`config.mk`:
```
export PLATFORM = asap7
export DESIGN_NAME = param_code_lock_flat
export DESIGN_NICKNAME = d
export VERILOG_FILES = /design/src/rtl/param_code_lock_pkg.sv /design/src/rtl/param_code_lock_if.sv /design/src/rtl/param_code_lock_lock_timer.sv /design/src/rtl/param_code_lock.sv /design/src/flat_wrapper.sv
export SDC_FILE = /design/constraint.sdc
export NUM_CORES = 1
export LEC_CHECK = 0
export BUFFER_PORTS_ARGS = -buffer_cell BUFx3_ASAP7_75t_R
export CAP_MARGIN = 5
export CORE_MARGIN = 0.75
export CORE_UTILIZATION = 50
export CORNER = TC
export CTS_CLUSTER_SIZE = 12
export DETAILED_ROUTE_END_ITERATION = 10
export HOLD_SLACK_MARGIN = 3.0
export PLACE_DENSITY = 0.71
export SYNTH_ARGS = -nofsm -noshare
export SYNTH_HDL_FRONTEND = slang
export SYNTH_SLANG_ARGS = --single-unit
```
`constraint.sdc`:
```
# times in ps, capacitances in fF
create_clock -name clk -period 610 [get_ports clk]
set_clock_uncertainty 10 [all_clocks]
set_input_delay 122 -clock clk [delete_from_list [all_inputs] [get_ports clk]]
set_output_delay 122 -clock clk [all_outputs]
set_load 5 [all_outputs]
```
`src/rtl/param_code_lock_pkg.sv`:
```
// Shared types and default parameters for the serial code lock.
// Optional feature macro: PARAM_CODE_LOCK_AUTO_RELOCK_EN (see param_code_lock.sv).
package param_code_lock_pkg;

   typedef enum logic [1:0] {
      ST_ENTRY   = 2'd0,
      ST_ERROR   = 2'd1,
      ST_OPEN    = 2'd2,
      ST_LOCKOUT = 2'd3
   } state_t;

   localparam int unsigned     DEF_CODE_W      = 4;
   localparam logic [3:0]      DEF_CODE        = 4'b1011;
   localparam int unsigned     DEF_MAX_FAIL    = 3;
   localparam int unsigned     DEF_LOCKOUT_CYC = 1000;
   localparam int unsigned     DEF_UNLOCK_CYC  = 500;

   // $clog2 that never yields a zero-width vector
   function automatic int unsigned clog2_min1(input int unsigned val);
      int unsigned w;
      w = $clog2(val);
      return (w == 0) ? 1 : w;
   endfunction

endpackage

```
`src/rtl/param_code_lock_if.sv`:
```
// Keypad-side bus of the code lock: code bit strobe, submit strobe and status.
interface param_code_lock_if
   import param_code_lock_pkg::*;
#(
   parameter int unsigned FAIL_W = $clog2(DEF_MAX_FAIL + 1),
   parameter int unsigned IDX_W  = $clog2(DEF_CODE_W + 1)
);
   logic              data_in;
   logic              bit_valid;
   logic              submit;
   logic              locked;
   logic              unlocked;
   logic              lockout;
   logic [FAIL_W-1:0] fail_count;
   logic [IDX_W-1:0]  bit_idx;

   // Front end drives the strobes and observes status
   modport master (
      output data_in, bit_valid, submit,
      input  locked, unlocked, lockout, fail_count, bit_idx
   );

   // The lock consumes the strobes and reports status
   modport slave (
      input  data_in, bit_valid, submit,
      output locked, unlocked, lockout, fail_count, bit_idx
   );
endinterface

```
`src/rtl/param_code_lock_lock_timer.sv`:
```
// Loadable down-counter that saturates at zero; shared by lockout and relock timing.
module lock_timer #(
   parameter int unsigned CNT_W = 4
) (
   input  logic             clk,
   input  logic             reset,
   input  logic             i_load,
   input  logic [CNT_W-1:0] i_load_val,
   input  logic             i_en,
   output logic             o_zero_c
);
   logic [CNT_W-1:0] r_count;

   // Load has priority; counting stops at zero
   always_ff @(posedge clk) begin
      if (reset) begin
         r_count <= '0;
      end else if (i_load) begin
         r_count <= i_load_val;
      end else if (i_en && (r_count != '0)) begin
         r_count <= r_count - CNT_W'(1);
      end
   end

   assign o_zero_c = (r_count == '0);
endmodule

```
`src/rtl/param_code_lock.sv`:
```
// Parametrised serial code lock: MSB-first bit entry, failure counting, timed lockout.
// Optional feature macro: PARAM_CODE_LOCK_AUTO_RELOCK_EN (auto relock after UNLOCK_CYC).
module param_code_lock
   import param_code_lock_pkg::*;
#(
   parameter int unsigned       CODE_W      = DEF_CODE_W,
   parameter logic [CODE_W-1:0] CODE        = CODE_W'(DEF_CODE),
   parameter int unsigned       MAX_FAIL    = DEF_MAX_FAIL,
   parameter int unsigned       LOCKOUT_CYC = DEF_LOCKOUT_CYC,
   parameter int unsigned       UNLOCK_CYC  = DEF_UNLOCK_CYC
) (
   input  logic               clk,
   input  logic               reset,
   param_code_lock_if.slave   bus
);
   localparam int unsigned FAIL_W = $clog2(MAX_FAIL + 1);
   localparam int unsigned IDX_W  = $clog2(CODE_W + 1);
`ifdef PARAM_CODE_LOCK_AUTO_RELOCK_EN
   localparam int unsigned CNT_W  = clog2_min1((LOCKOUT_CYC > UNLOCK_CYC) ? LOCKOUT_CYC : UNLOCK_CYC);
`else
   localparam int unsigned CNT_W  = clog2_min1(LOCKOUT_CYC);
`endif
   localparam logic [FAIL_W-1:0] FAIL_LAST = FAIL_W'(MAX_FAIL - 1);
   localparam logic [FAIL_W-1:0] FAIL_MAX  = FAIL_W'(MAX_FAIL);
   localparam logic [IDX_W-1:0]  IDX_LAST  = IDX_W'(CODE_W - 1);

   // Reject parameter sets the lock cannot implement
   if (CODE_W < 2)      begin : g_bad_code_w   $error("CODE_W must be at least 2");      end
   if (MAX_FAIL < 1)    begin : g_bad_max_fail $error("MAX_FAIL must be at least 1");    end
   if (LOCKOUT_CYC < 1) begin : g_bad_lockout  $error("LOCKOUT_CYC must be at least 1"); end
   if (UNLOCK_CYC < 1)  begin : g_bad_unlock   $error("UNLOCK_CYC must be at least 1");  end

   state_t            r_state;
   logic [FAIL_W-1:0] r_fail_count;
   logic [IDX_W-1:0]  r_bit_idx;
   logic              r_locked;
   logic              r_unlocked;
   logic              r_lockout;

   logic [CODE_W-1:0] w_code_shl;
   logic              w_exp_bit;
   logic              w_in_entry;
   logic              w_abandon;
   logic              w_strobe;
   logic              w_match;
   logic              w_mismatch;
   logic              w_final;
   logic              w_fail;
   logic              w_last_fail;
   logic              w_to_lockout;
   logic              w_tmr_load;
   logic [CNT_W-1:0]  w_tmr_val;
   logic              w_tmr_en;
   logic              w_tmr_zero;
   logic              w_relock_due;

   // Expected bit: shifting the code left by the progress puts it at the MSB
   assign w_code_shl   = CODE << r_bit_idx;
   assign w_exp_bit    = w_code_shl[CODE_W-1];

   // Entry-state events; submit masks a same-cycle bit strobe
   assign w_in_entry   = (r_state == ST_ENTRY);
   assign w_abandon    = w_in_entry && bus.submit && (r_bit_idx != '0);
   assign w_strobe     = w_in_entry && !bus.submit && bus.bit_valid;
   assign w_match      = w_strobe && (bus.data_in == w_exp_bit);
   assign w_mismatch   = w_strobe && (bus.data_in != w_exp_bit);
   assign w_final      = w_match && (r_bit_idx == IDX_LAST);
   assign w_fail       = w_abandon || w_mismatch;
   assign w_last_fail  = (r_fail_count == FAIL_LAST);
   assign w_to_lockout = w_fail && w_last_fail;

   // Timer control: load on entry to a timed state, count while in it
`ifdef PARAM_CODE_LOCK_AUTO_RELOCK_EN
   assign w_tmr_load   = w_to_lockout || w_final;
   assign w_tmr_val    = w_to_lockout ? CNT_W'(LOCKOUT_CYC - 1) : CNT_W'(UNLOCK_CYC - 1);
   assign w_tmr_en     = (r_state == ST_LOCKOUT) || (r_state == ST_OPEN);
   assign w_relock_due = w_tmr_zero;
`else
   assign w_tmr_load   = w_to_lockout;
   assign w_tmr_val    = CNT_W'(LOCKOUT_CYC - 1);
   assign w_tmr_en     = (r_state == ST_LOCKOUT);
   assign w_relock_due = 1'b0;
`endif

   lock_timer #(
      .CNT_W      (CNT_W)
   ) u_timer (
      .clk        (clk),
      .reset      (reset),
      .i_load     (w_tmr_load),
      .i_load_val (w_tmr_val),
      .i_en       (w_tmr_en),
      .o_zero_c   (w_tmr_zero)
   );

   // Lock FSM with registered Moore outputs updated alongside the state
   always_ff @(posedge clk) begin
      if (reset) begin
         r_state      <= ST_ENTRY;
         r_bit_idx    <= '0;
         r_fail_count <= '0;
         r_locked     <= 1'b1;
         r_unlocked   <= 1'b0;
         r_lockout    <= 1'b0;
      end else begin
         case (r_state)
            ST_ENTRY: begin
               if (w_fail) begin
                  r_bit_idx <= '0;
                  if (w_last_fail) begin
                     r_state      <= ST_LOCKOUT;
                     r_fail_count <= FAIL_MAX;
                     r_lockout    <= 1'b1;
                  end else begin
                     r_fail_count <= r_fail_count + FAIL_W'(1);
                     if (w_mismatch) begin
                        r_state <= ST_ERROR;
                     end
                  end
               end else if (w_final) begin
                  r_state      <= ST_OPEN;
                  r_fail_count <= '0;
                  r_bit_idx    <= '0;
                  r_locked     <= 1'b0;
                  r_unlocked   <= 1'b1;
               end else if (w_match) begin
                  r_bit_idx <= r_bit_idx + IDX_W'(1);
               end
            end
            ST_ERROR: begin
               if (bus.submit) begin
                  r_state <= ST_ENTRY;
               end
            end
            ST_OPEN: begin
               if (bus.submit || w_relock_due) begin
                  r_state    <= ST_ENTRY;
                  r_locked   <= 1'b1;
                  r_unlocked <= 1'b0;
               end
            end
            ST_LOCKOUT: begin
               if (w_tmr_zero) begin
                  r_state      <= ST_ENTRY;
                  r_fail_count <= '0;
                  r_lockout    <= 1'b0;
               end
            end
            default: begin
               r_state    <= ST_ENTRY;
               r_bit_idx  <= '0;
               r_locked   <= 1'b1;
               r_unlocked <= 1'b0;
               r_lockout  <= 1'b0;
            end
         endcase
      end
   end

   assign bus.locked     = r_locked;
   assign bus.unlocked   = r_unlocked;
   assign bus.lockout    = r_lockout;
   assign bus.fail_count = r_fail_count;
   assign bus.bit_idx    = r_bit_idx;
endmodule

```
`src/flat_wrapper.sv`:
```
// flat-port wrapper written by rule: the top's interface ports become plain ports
module param_code_lock_flat import param_code_lock_pkg::*;
#(
   parameter int unsigned       CODE_W      = DEF_CODE_W,
   parameter logic [CODE_W-1:0] CODE        = CODE_W'(DEF_CODE),
   parameter int unsigned       MAX_FAIL    = DEF_MAX_FAIL,
   parameter int unsigned       LOCKOUT_CYC = DEF_LOCKOUT_CYC,
   parameter int unsigned       UNLOCK_CYC  = DEF_UNLOCK_CYC
)
  (clk, reset, bus_data_in, bus_bit_valid, bus_submit, bus_locked, bus_unlocked, bus_lockout, bus_fail_count, bus_bit_idx);
  param_code_lock_if #(.FAIL_W(2), .IDX_W(3)) bus_i ();
  input  logic clk;
  input  logic reset;
  input wire logic [$bits(bus_i.data_in)-1:0] bus_data_in;
  input wire logic [$bits(bus_i.bit_valid)-1:0] bus_bit_valid;
  input wire logic [$bits(bus_i.submit)-1:0] bus_submit;
  output wire logic [$bits(bus_i.locked)-1:0] bus_locked;
  output wire logic [$bits(bus_i.unlocked)-1:0] bus_unlocked;
  output wire logic [$bits(bus_i.lockout)-1:0] bus_lockout;
  output wire logic [$bits(bus_i.fail_count)-1:0] bus_fail_count;
  output wire logic [$bits(bus_i.bit_idx)-1:0] bus_bit_idx;
  assign bus_i.data_in = bus_data_in;
  assign bus_i.bit_valid = bus_bit_valid;
  assign bus_i.submit = bus_submit;
  assign bus_locked = bus_i.locked;
  assign bus_unlocked = bus_i.unlocked;
  assign bus_lockout = bus_i.lockout;
  assign bus_fail_count = bus_i.fail_count;
  assign bus_bit_idx = bus_i.bit_idx;
  param_code_lock #(.CODE_W(CODE_W), .CODE(CODE), .MAX_FAIL(MAX_FAIL), .LOCKOUT_CYC(LOCKOUT_CYC), .UNLOCK_CYC(UNLOCK_CYC)) u_core (.clk(clk), .reset(reset), .bus(bus_i));
endmodule
```
Yosys cells after proc, flatten, opt, wreduce, memory -nomap -nowiden

Index checks and enable logic that the tools add are counted.

Logic and storage cells: 82
Memories: 0
Bits in writable memories: 0
Register bits: 20
Memory bits (read-only): 0
Bits in latches: 0
Output and inout port bits: 8

Div/mod/pow operators: 0
Muxes and demuxes: 28
$mul: 0
$lt $le $gt $ge: 0
Bitwise operators: 0
Equal/unequal tests: 16
$add $sub $neg: 3
Shift operators: 1
Reductions and logical operators: 26

Operators with widths:

| cell                                                | count |
|---|---|
| two-way mux 10 bit                                  | 2 |
| two-way mux 2 bit                                   | 9 |
| AND reduction 4 bit                                 | 3 |
| logical NOT 10 bit                                  | 1 |
| != test 2 bit (second input constant)               | 5 |
| nonzero test 10 bit                                 | 1 |
| subtractor 10 x 1 -> 10 bit (second input constant) | 1 |
| logical AND 1 bit                                   | 9 |
| two-way mux 1 bit                                   | 9 |
| two-way mux 3 bit                                   | 3 |
| == test 2 bit (second input constant)               | 3 |
| case mux 1 bit (2 select lines)                     | 3 |
| case mux 2 bit (3 select lines)                     | 1 |
| nonzero test 2 bit                                  | 3 |
| nonzero test 3 bit                                  | 2 |
| != test 2 x 1 -> 1 bit (second input constant)      | 2 |
| != test 4 bit (second input constant)               | 1 |
| case mux 2 bit (2 select lines)                     | 1 |
| OR reduction 2 bit                                  | 2 |
| left shift 4 x 3 -> 4 bit (first input constant)    | 1 |
| adder 3 x 1 -> 3 bit (second input constant)        | 1 |
| == test 3 x 2 -> 1 bit (second input constant)      | 1 |
| != test 3 bit (second input constant)               | 1 |
| AND reduction 3 bit                                 | 1 |
| 8 further kinds                                     | 8 |

Longest topological paths before layout

Gate-level depths: netlist (run 1).

Depth after elaboration: 8
Mapped depth: 7

Modules after synthesis

A second synthesis (run 1) with hierarchy kept.

Cell total of the unflattened synthesis: 153
Area total of the unflattened synthesis: 19.114 um2

By module, submodules not included:

| module          | area each (um2) | cells an instance | instances | seq. area each (um2) |
|---|---|---|---|---|
| lock_timer      | 9.871           | 73                | 1         | 2.916 |
| param_code_lock | 9.244           | 80                | 1         | 2.916 |

Least setup slack after synthesis (run 1)

Ideal clock, no wire load.

Kind: in2reg
Start: input bus_bit_valid
End: register u_core.r_lockout (netlist: u_core.bus.lockout)
Arrival time: 270.7 ps
Stages: 6
Slack: 308.3 ps
Data required time: 579.0 ps
Cells stage by stage: INVx1 -> OR3x2 -> OR3x1 -> AO21x1 -> BUFx6f -> AOI221x1

Longest elaborated chain between the ends: 5

RTL lines:

| what                          | line                   | RTL |
|---|---|---|
| start, declared               | flat_wrapper.sv:15     | `input wire logic [$bits(bus_i.bit_valid)-1:0] bus_bit_valid;` |
| logical AND 1 bit             | param_code_lock.sv:64  | `assign w_strobe = w_in_entry && !bus.submit && bus.bit_valid;` |
| logical AND 1 bit             | param_code_lock.sv:66  | `assign w_mismatch = w_strobe && (bus.data_in != w_exp_bit);` |
| logical OR 1 bit              | param_code_lock.sv:68  | `assign w_fail = w_abandon \|\| w_mismatch;` |
| != test 2 bit (no line)       | --                     |  |
| AND reduction 4 bit (no line) | --                     |  |
| end signal, assigned          | param_code_lock.sv:104 | `r_lockout <= 1'b0;` |
| end signal, assigned          | param_code_lock.sv:113 | `r_lockout <= 1'b1;` |
| end signal, assigned          | param_code_lock.sv:146 | `r_lockout <= 1'b0;` |
| end, declared                 | param_code_lock.sv:38  | `logic r_lockout;` |

No other way between the ends.
A chain may end at the register's enable or synchronous reset.

Worst setup path in the final report (run 1)

Start: register u_core.r_state[0]
End: register u_core.u_timer.r_count[3]

Longest elaborated chain between the ends: 7
Elaborated cells between the ends (all ways): 11

RTL lines:

| what                            | line                             | RTL |
|---|---|---|
| start, declared                 | param_code_lock.sv:33            | `state_t r_state;` |
| start signal, assigned          | param_code_lock.sv:99            | `r_state <= ST_ENTRY;` |
| start signal, assigned          | param_code_lock.sv:111           | `r_state <= ST_LOCKOUT;` |
| start signal, assigned          | param_code_lock.sv:117           | `r_state <= ST_ERROR;` |
| logical NOT 2 bit               | param_code_lock.sv:62            | `assign w_in_entry = (r_state == ST_ENTRY);` |
| logical AND 1 bit (2 in series) | param_code_lock.sv:64            |  |
| logical AND 1 bit               | param_code_lock.sv:66            |  |
| logical OR 1 bit                | param_code_lock.sv:68            |  |
| logical AND 1 bit               | param_code_lock.sv:70            | `assign w_to_lockout = w_fail && w_last_fail;` |
| OR reduction 2 bit (no line)    | --                               |  |
| end signal, assigned            | param_code_lock_lock_timer.sv:19 | `r_count <= i_load_val;` |
| end signal, assigned            | param_code_lock_lock_timer.sv:21 | `r_count <= r_count - CNT_W'(1);` |
| end, declared                   | param_code_lock_lock_timer.sv:12 | `logic [CNT_W-1:0] r_count;` |

Several ways; a longest one is shown, not always the timed one.

==> results of run 1 <==
[layout by cell type (no fill, tap or decap), types with 2 or more instances in the layout]
cell,netlist,layout
OR3x1,2,2
AOI21x1,11,11
OAI21x1,2,2
NOR2x1,6,6
DFFHQNx1,20,20
NAND3x1,2,2
AND2x2,2,2
BUFx3,1,12
XNOR2x2,6,6
AND5x1,4,4
AO21x1,9,9
AOI211x1,3,3
OA21x2,7,7
OA211x2,5,5
INVx1,19,19
BUFx2,3,3
OR2x2,4,4
AND3x1,9,9
NAND2x1,7,7
[logic make-up after synthesis]
family / share of synthesized area
compound gates: 0.286
xor+xnor: 0.0623
buf+inv: 0.0874
flops: 0.324
simple gates: 0.240
[where the power goes]
| group | internal (mW) | total [mW] | switching, mW |
|---|---|---|---|
| Clock | 0.00808 | 0.0204 | 0.0123 |
| Combinational | 0.0209 | 0.0420 | 0.0211 |
| Sequential | 0.0438 | 0.0506 | 0.00674 |
[worst register-to-register path, stage delays in order, from the launching register on]
cell and delay (ps):
DFFHQNx1 91, NAND2x2 22, OR3x2 46, OR3x1 40
AO21x1 64, OA211x2 65
[synth_stat cells, types with 2 or more instances]
cell and count:
DFFHQNx1 20, INVx1 19, AOI21x1 11, AND3x1 9, AO21x1 9, NAND2x1 7
OA21x2 7, NOR2x1 6, XNOR2x2 6, OA211x2 5, AND5x1 4, OR2x2 4
AOI211x1 3, BUFx2 3, BUFx6f 3, AND2x2 2, NAND3x1 2, OAI21x1 2
OR3x1 2
[sequential cells by signal, indices dropped and copies added, names as in the netlist]
| signal | flops |
|---|---|
| u_core.r_state | 2 |
| u_core.u_timer.r_count | 10 |
| u_core.bus.locked | 1 |
| u_core.bus.unlocked | 1 |
| u_core.bus.bit_idx | 3 |
| u_core.bus.lockout | 1 |
| u_core.bus.fail_count | 2 |
[metal layers]
layer,share of wire,vias up
M1,-,508
M2,0.41,649
M3,0.50,48
M4,0.067,11
M5,0.025,0
M6,0,0
M7,0,-
[path summary, 6_finish.rpt]
path / depth (start not counted) / slack [ps] / end / from
setup reg to reg: 5 / 272 / u_core.u_timer.r_count[3]$_SDFFE_PP0P_ / u_core.r_state[0]$_SDFFE_PP0P_
setup / recovery: 5 / 272 / u_core.u_timer.r_count[3]$_SDFFE_PP0P_ / u_core.r_state[0]$_SDFFE_PP0P_
hold / removal: 1 / 52 / u_core.bus.lockout$_SDFFE_PP0P_ / u_core.bus.lockout$_SDFFE_PP0P_
hold reg to reg: 1 / 52 / u_core.bus.lockout$_SDFFE_PP0P_ / u_core.bus.lockout$_SDFFE_PP0P_
[stage by stage]
stage	hold WS [ps]	power (mW)
2_1_floorplan	48.5	0.0934
3_3_place_gp	51.8	0.0941
3_5_place_dp	51.3	0.0944
4_1_cts	51.3	0.113
5_1_grt	54.3	0.117
6_report	52.4	0.113
[cell type report]
type                    instances  share of cell area
multi-input cells              94               0.532
flip-flops and latches         20               0.293
well taps                      44              0.0644
repair buffers                 12              0.0527
inverters                      19              0.0417
clock buffers                   4              0.0168
==> results_dict.tcl, run 1 <==
set metrics [dict create \
    yosysWarnings 1 \
    m2_usage 0.150 \
    syn-cell-area_um2 18.0 \
    post-place-cells 189 \
    m2_length_um 115 \
    setup_slack_ps 272 \
    cp_max_fo 11 \
    dpl_cell_area_um2 19.6 \
    avgRoutedWirePerCell_um 1.47 \
    setup_viol 0 \
    vias_per_cell 6.30 \
    hold_class "flip-flop to flip-flop" \
    utilization 0.560 \
    synth_top_cell_by_area "DFFHQNx1" \
    status "finished clean" \
    finalNonFillerCells 193 \
    cp_cell_sequence "NAND2x2, OR3x2, OR3x1, AO21x1, OA211x2" \
    tightest_slew_ps 114 \
    clockBufferDepth 2 \
    num_rows 22 \
    seq_area_um2 5.83 \
    drc_errors 0 \
    drive_gt1_frac 0.322 \
    maxSlewHeadroom 0.642 \
    diodes 0 \
    hold_viol 0 \
    cts_buffers 3 \
    h-tree-depth 1 \
    wl_m4_um 19 \
    p_per_area_mw_per_mm2 5670 \
    grt_pass1_vias 1155 \
    synth-seq-cells 20 \
    busiest_layer "M2" \
    clk_pin_slew_ps 36 \
    place_ws_ps 234 \
    wl_m3_um 141 \
    max_stage_delay_ps 91 \
    async_flop_share 0 \
    slowest_stage "DFFHQNx1" \
    postCtsHoldBufs 0 \
    vias 1216 \
    period_minus_slack_ps 338 \
    cp.required_ps 647 \
    finalWirelength_um 283 \
    m3_usage 0.130 \
    cp_top_family "compound AO/OA/AOI/OAI gates" \
    m4_usage 0.0192 \
    critical_path_arrival_ps 375 \
    grt_pass1_wl_um 480 \
    ir_drop_v 0.00155 \
    place_congestion 0.485 \
    ys_top_cells_by_area "DFFHQNx1 (32%), AOI21x1 (7.1%), XNOR2x2 (5.3%)" \
    clk_latency_ps 47 \
    critPathBufInv 0 \
    core_um2 35.6 \
    drv_cap 0 \
    drt_pass1_iterations 3 \
    post-route-period-util 0.554 \
    synth_top_flop_cell "DFFHQNx1" \
    ios 13 \
    initial_core_util 0.506 \
    yosysTopAreaCellShare 0.324 \
    cts_tree "done" \
    area_delta_synth_final_pct 10.7 \
    dp_hpwl_um 222 \
    p_leak_nw 18.6 \
    dr.first_iter.drc_count 29 \
    slew_violations 0 \
    final_area_um2 19.9 \
    cts_root_buffer "BUFx2" \
    cts_sinks 20 \
    synthCells 140 \
    port_buffers 12 \
    critical_path_class "flip-flop to flip-flop" \
    syn_nets 145 \
    grt_max_degree 18 \
    synth_seq_area_share 0.324 \
    grt_overflow 0 \
    multi_input_area_um2 10.6 \
    grt_util_all_layers 0.0654 \
    die_area_um2 56.3 \
    fp.dieH_um 7.50 \
    rsz0062_at_grt "no" \
    startpoint_type "flip-flop" \
    fin_setup_tns_ps 0 \
    final_nets 155 \
    avgSynthCellArea_um2 0.129 \
    cts-resized-gates 0 \
    antenna_left 0 \
    end_kind "flip-flop" \
    fmax_mhz 2960 \
    cts_setup_buffers 0 \
    synthDistinctLibCells 35 \
    fp.dieW_um 7.50 \
    fill_cells 178 \
]
Power figures use the tool's default switching activity.
==> run 2, diff against run 1 <==
PLACE_DENSITY = 0.73   (was 0.71)
clock period = 272 ps   (was 610 ps; I/O delays follow)
==> results_dict.tcl, run 2 (synthesis gave the netlist of run 1 again) <==
set metrics [dict create \
    status "finished clean" \
    place_congestion 0.495 \
    power.share.combinational 0.448 \
    fill_cells 196 \
    port_buffers 12 \
    rsz0062_at_grt "no" \
    r2r_start "u_core.r_state[1]$_SDFFE_PP0P_" \
    busiest_layer "M3" \
    drc_errors 0 \
    multi_input_area_um2 10.6 \
    cts_tree "done" \
    num_rows 22 \
    die_area_um2 56.3 \
    drt_pass1_iterations 4 \
    fp.dieH_um 7.50 \
    grt_overflow 0 \
    fp.dieW_um 7.50 \
    cp_max_fo 7 \
    layout_commonest_cell "BUFx3" \
    fmax_mhz 3820 \
    finalPower_mw 0.277 \
    hold_viol 0 \
    finalNonFillerCells 216 \
    fin_setup_tns_ps 0 \
    post-place-cells 209 \
    setup_viol 0 \
    startpoint_type "flip-flop" \
    cts_sinks 20 \
    power_frac_seq 0.384 \
    dp_hpwl_um 261 \
    drive_gt1_frac 0.424 \
    m2_usage 0.172 \
    final_area_um2 22.1 \
    pwr-share-clk 0.168 \
    end_kind "flip-flop" \
    ir_drop_v 0.00462 \
    maxSlewHeadroom 0.798 \
    grt_pass1_vias 1331 \
    final_nets 178 \
    core_um2 35.6 \
    vias_per_cell 6.21 \
    dpl_cell_area_um2 21.5 \
    initial_core_util 0.506 \
    drv_cap 0 \
    m4_usage 0.0184 \
    vias 1342 \
    area_delta_synth_final_pct 22.7 \
    antenna_left 0 \
    grt_util_all_layers 0.0797 \
    dr.first_iter.drc_count 36 \
    grt_pass1_wl_um 576 \
    hold_class "primary input to flip-flop" \
    cts_buffers 3 \
    largest_register_ffs 10 \
    p_leak_nw 23.4 \
    period_minus_slack_ps 262 \
    diodes 0 \
    wl_m4_um 19 \
    cp.required_ps 295 \
    critical_path_class "flip-flop to flip-flop" \
    tightest_slew_ps 64.6 \
    p_switching_mw 0.0957 \
    seq_area_um2 5.83 \
    clockBufferDepth 2 \
    worstHoldStart "bus_data_in" \
    p_per_area_mw_per_mm2 12500 \
    wl_m3_um 174 \
    post-route-period-util 0.962 \
    largest_register "u_core.u_timer.r_count" \
    critical_path_arrival_ps 284 \
    m3_usage 0.172 \
    h-tree-depth 1 \
    slew_violations 0 \
    postCtsHoldBufs 0 \
    p_int_mw 0.181 \
    clk_pin_slew_ps 38 \
    cts_root_buffer "BUFx2" \
    worstSetupStartpoint "u_core.r_state[1]$_SDFFE_PP0P_" \
    layout_common_cells "BUFx3 (33), DFFHQNx1 (20), INVx1 (18)" \
    m2_length_um 131 \
    switching_share 0.346 \
    avgRoutedWirePerCell_um 1.53 \
    grt_max_degree 18 \
    clk_latency_ps 48 \
    ios 13 \
    finalWirelength_um 331 \
]
run 2: cell count changes in the layout (fill, tap and decap cells not counted):
cell,change
AO21x1,-1
AO21x2,+1
BUFx3,+21
BUFx6f,+2
INVx1,-1
INVx2,+1
run 2: power by group through the flow:
| stage | clock network (mW) | logic (mW) | registers (mW) |
|---|---|---|---|
| after floorplan | 0 | 0.103 | 0.106 |
| after global placement | 0 | 0.116 | 0.111 |
| after detailed placement | 0 | 0.118 | 0.111 |
| after CTS | 0.0465 | 0.119 | 0.107 |
| after global routing | 0.0488 | 0.130 | 0.107 |
| final | 0.0465 | 0.124 | 0.106 |
run 2: worst paths after layout:
check / endpoint / slack [ps] / cells past startpoint
min reg2reg: u_core.bus.lockout$_SDFFE_PP0P_ / 52 / 1
max: u_core.bus.lockout$_SDFFE_PP0P_ / 10 / 6
max reg2reg: u_core.bus.lockout$_SDFFE_PP0P_ / 10 / 6
min: u_core.bus.bit_idx[1]$_SDFFE_PP0P_ / 20 / 3
run 2: routing by layer:
layer	vias up	share of wire
M1	554	-
M2	723	0.40
M3	54	0.53
M4	11	0.057
M5	0	0.015
M6	0	0
M7	-	0
run 2: repair_timing:
action,in CTS,in global routing
setup buffers,0,3
endpoints found under the hold margin,0,0
resized for setup,0,1
endpoints found under the setup margin,0,8
run 2: through the flow:
step / util / hold WS, ps / setup WS, ps
6_report: 0.620 / 20.3 / 10.3
4_1_cts: 0.613 / 20.4 / 0.857
3_5_place_dp: 0.603 / 52.0 / 7.26
5_1_grt: 0.620 / 19.2 / 1.28
2_1_floorplan: - / 48.5 / 9.49
3_3_place_gp: 0.603 / 51.6 / 10.4
run 2: critical path, cell delays in order (launching register included):
cell and delay [ps]:
DFFHQNx1 75, NAND2x2 14, OR3x2 37, OR3x1 35, AO21x2 33, BUFx6f 23, AOI221x1 16
run 2: layout make-up:
cell class / instances / area share
clock buffer: 4 / 0.0152
sequential: 20 / 0.264
multi-input combinational: 94 / 0.481
tap: 44 / 0.0581
inverter: 19 / 0.0383
timing repair buffer: 35 / 0.144
==> run 3, diff against run 2 <==
--- a/config.mk
+++ b/config.mk
@@ -18,2 +18,4 @@
 export SYNTH_HDL_FRONTEND = slang
+export SYNTH_HIERARCHICAL = 1
+export SYNTH_MINIMUM_KEEP_SIZE = 0
 export SYNTH_SLANG_ARGS = --single-unit
==> constraint.sdc (replaced) <==
# times in ps, capacitances in fF
create_clock -name clk -period 272 [get_ports clk]
set_clock_uncertainty 10 [all_clocks]
set_input_delay 13.6 -clock clk [delete_from_list [all_inputs] [get_ports clk]]
set_output_delay 13.6 -clock clk [all_outputs]
set_load 5 [all_outputs]
==> results_dict.tcl, run 3 <==
set metrics [dict create \
    synth_top_flop_cell "DFFHQNx1" \
    wl_m3_um 198 \
    diodes 0 \
    largest_register "u_core/u_timer/r_count" \
    dr.first_iter.drc_count 9 \
    synth-seq-cells 20 \
    avgRoutedWirePerCell_um 1.45 \
    grt_util_all_layers 0.0859 \
    synthSimpleGateAreaFrac 0.319 \
    area_delta_synth_final_pct 32.5 \
    place_congestion 0.499 \
    core_um2 36.6 \
    grt_overflow 0 \
    die_area_um2 59.0 \
    syn-cell-area_um2 19.1 \
    violations "negative setup slack" \
    h-tree-depth 1 \
    cp.required_ps 310 \
    synth_common_cells "DFFHQNx1 (20), INVx1 (19), OA21x2 (12), AND3x1 (10)" \
    synth_xor_area_frac 0.00915 \
    startpoint_type "flip-flop" \
    fp.dieH_um 7.68 \
    yosysWarnings 34 \
    setup_viol 9 \
    synth_top_cell_by_area "DFFHQNx1" \
    r2r_start "u_core/r_state[0]$_SDFFE_PP0P_" \
    cts_sinks 20 \
    ys_top_cells_by_area "DFFHQNx1 (31%), OA21x2 (6.4%), AND3x1 (4.6%)" \
    final_area_um2 25.3 \
    ios 13 \
    fp.dieW_um 7.68 \
    synthDistinctLibCells 35 \
    final_nets 218 \
    worstHoldStart "bus_submit" \
    hold_class "primary input to flip-flop" \
    rsz0062_at_grt "yes" \
    m2_length_um 141 \
    synthCells 153 \
    largest_register_ffs 10 \
    end_kind "flip-flop" \
    setup_slack_ps -27.4 \
    status "finished with violations" \
    hold_viol 0 \
    synth_fa_ha_area_frac 0 \
    maxSlewHeadroom 0.760 \
    clk_pin_slew_ps 38 \
    antenna_left 0 \
    p_per_area_mw_per_mm2 8550 \
    drive_gt1_frac 0.486 \
    drc_errors 0 \
    vias 1607 \
    cts_tree "done" \
    tightest_slew_ps 76.9 \
    initial_core_util 0.523 \
    grt_pass1_wl_um 634 \
    layout_commonest_cell "BUFx3" \
    critical_path_class "flip-flop to flip-flop" \
    dpl_cell_area_um2 23.9 \
    port_buffers 12 \
    clk_latency_ps 48 \
    cts_buffers 3 \
    grt_pass1_vias 1525 \
    finalWirelength_um 372 \
    period_minus_slack_ps 299 \
    ir_drop_v 0.00291 \
    cp_max_fo 7 \
    synth.most_common_cell "DFFHQNx1" \
    drt_pass1_iterations 2 \
    finalPower_mw 0.216 \
    async_flop_share 0 \
    slew_violations 0 \
    grt_max_degree 13 \
    num_rows 22 \
    worstSetupStartpoint "u_core/r_state[0]$_SDFFE_PP0P_" \
    synth_comb_area_leader "simple AND/OR/NAND/NOR gates" \
    vias_per_cell 6.28 \
    yosysTopAreaCellShare 0.305 \
    layout_common_cells "BUFx3 (46), DFFHQNx1 (19), INVx1 (16)" \
    post-route-period-util 1.10 \
    synth-compound-area-share 0.282 \
    cts_root_buffer "BUFx2" \
    synth_seq_area_share 0.305 \
    drv_cap 0 \
    clockBufferDepth 2 \
    wl_m4_um 23 \
    dp_hpwl_um 289 \
    p_leak_nw 29.2 \
    avgSynthCellArea_um2 0.125 \
    critical_path_arrival_ps 337 \
    top_layer_used "M5" \
    fmax_mhz 3340 \
]
-- run 3: repair_timing --
action                                  in CTS  in global routing
hold buffers                                 3                  1
setup buffers                                5                  2
hold endpoints to repair                     8                  1
endpoints found under the setup margin       9                 11
pin swaps                                    7                  4
gates resized for setup                      8                  0
-- run 3: worst paths after layout --
check | end | slack (ps) | cells after the start
max | u_core/u_timer/r_count[2]$_SDFFE_PP0P_ | -27 | 9
min | u_core/bus.unlocked$_SDFFE_PP0P_ | 6 | 4
max reg2reg | u_core/u_timer/r_count[2]$_SDFFE_PP0P_ | -27 | 9
min reg2reg | u_core/bus.fail_count[0]$_SDFFE_PP0P_ | 56 | 1
-- run 3: worst max-delay path, stage by stage, from the launching register on --
cell and delay (ps):
DFFHQNx1 69, NAND2x2 14, OR3x2 39, OR3x1 34
AO21x1 27, INVx2 17, INVx4 15, AND2x4 21
AO32x1 27, OA21x2 24
-- run 3: layout make-up --
class	count	area, µm²
Timing Repair Buffer	53	4.72
Inverter	20	0.962
Sequential cell	20	5.85
Tap cell	44	1.28
Clock buffer	3	0.219
Fill cell	189	11.2
Tie cell	10	0.437
Clock inverter	1	0.0729
Multi-Input combinational cell	105	11.8
-- run 3: per-layer routing --
layer / track usage / up-vias
M6: 0 / 0
M2: 0.177 / 884
M4: 0.0201 / 10
M1: - / 656
M3: 0.190 / 57
M7: 0 / -
M5: 0.0273 / 0
-- run 3: metrics by stage --
step                utilization  cells  setup slack [ps]  setup TNS [ps]  hold WS (ps)
floorplan                     -    161             -63.7            -491          24.5
global placement          0.654    241             -24.2            -193          26.1
detailed placement        0.654    241             -29.0            -212          26.7
CTS                       0.686    253             -27.5            -198          3.12
global route              0.693    256             -37.3            -288          6.34
finish                    0.693    256             -27.4            -202          5.91
-- run 3: report_power, final --
| part | total (mW) | switching, mW | internal, mW |
|---|---|---|---|
| logic | 0.0759 | 0.0385 | 0.0374 |
| registers | 0.0989 | 0.00439 | 0.0945 |
| clock network | 0.0417 | 0.0287 | 0.0130 |
-- run 3: logic make-up (layout without fill, tap and decap cells) --
kind of cell / Yosys count / count (layout)
flip-flops: 20 / 20
XOR/XNOR: 1 / 1
other: 2 / 10
AO/OA/AOI/OAI: 45 / 45
buffers and inverters: 26 / 77
AND/OR/NAND/NOR: 59 / 59
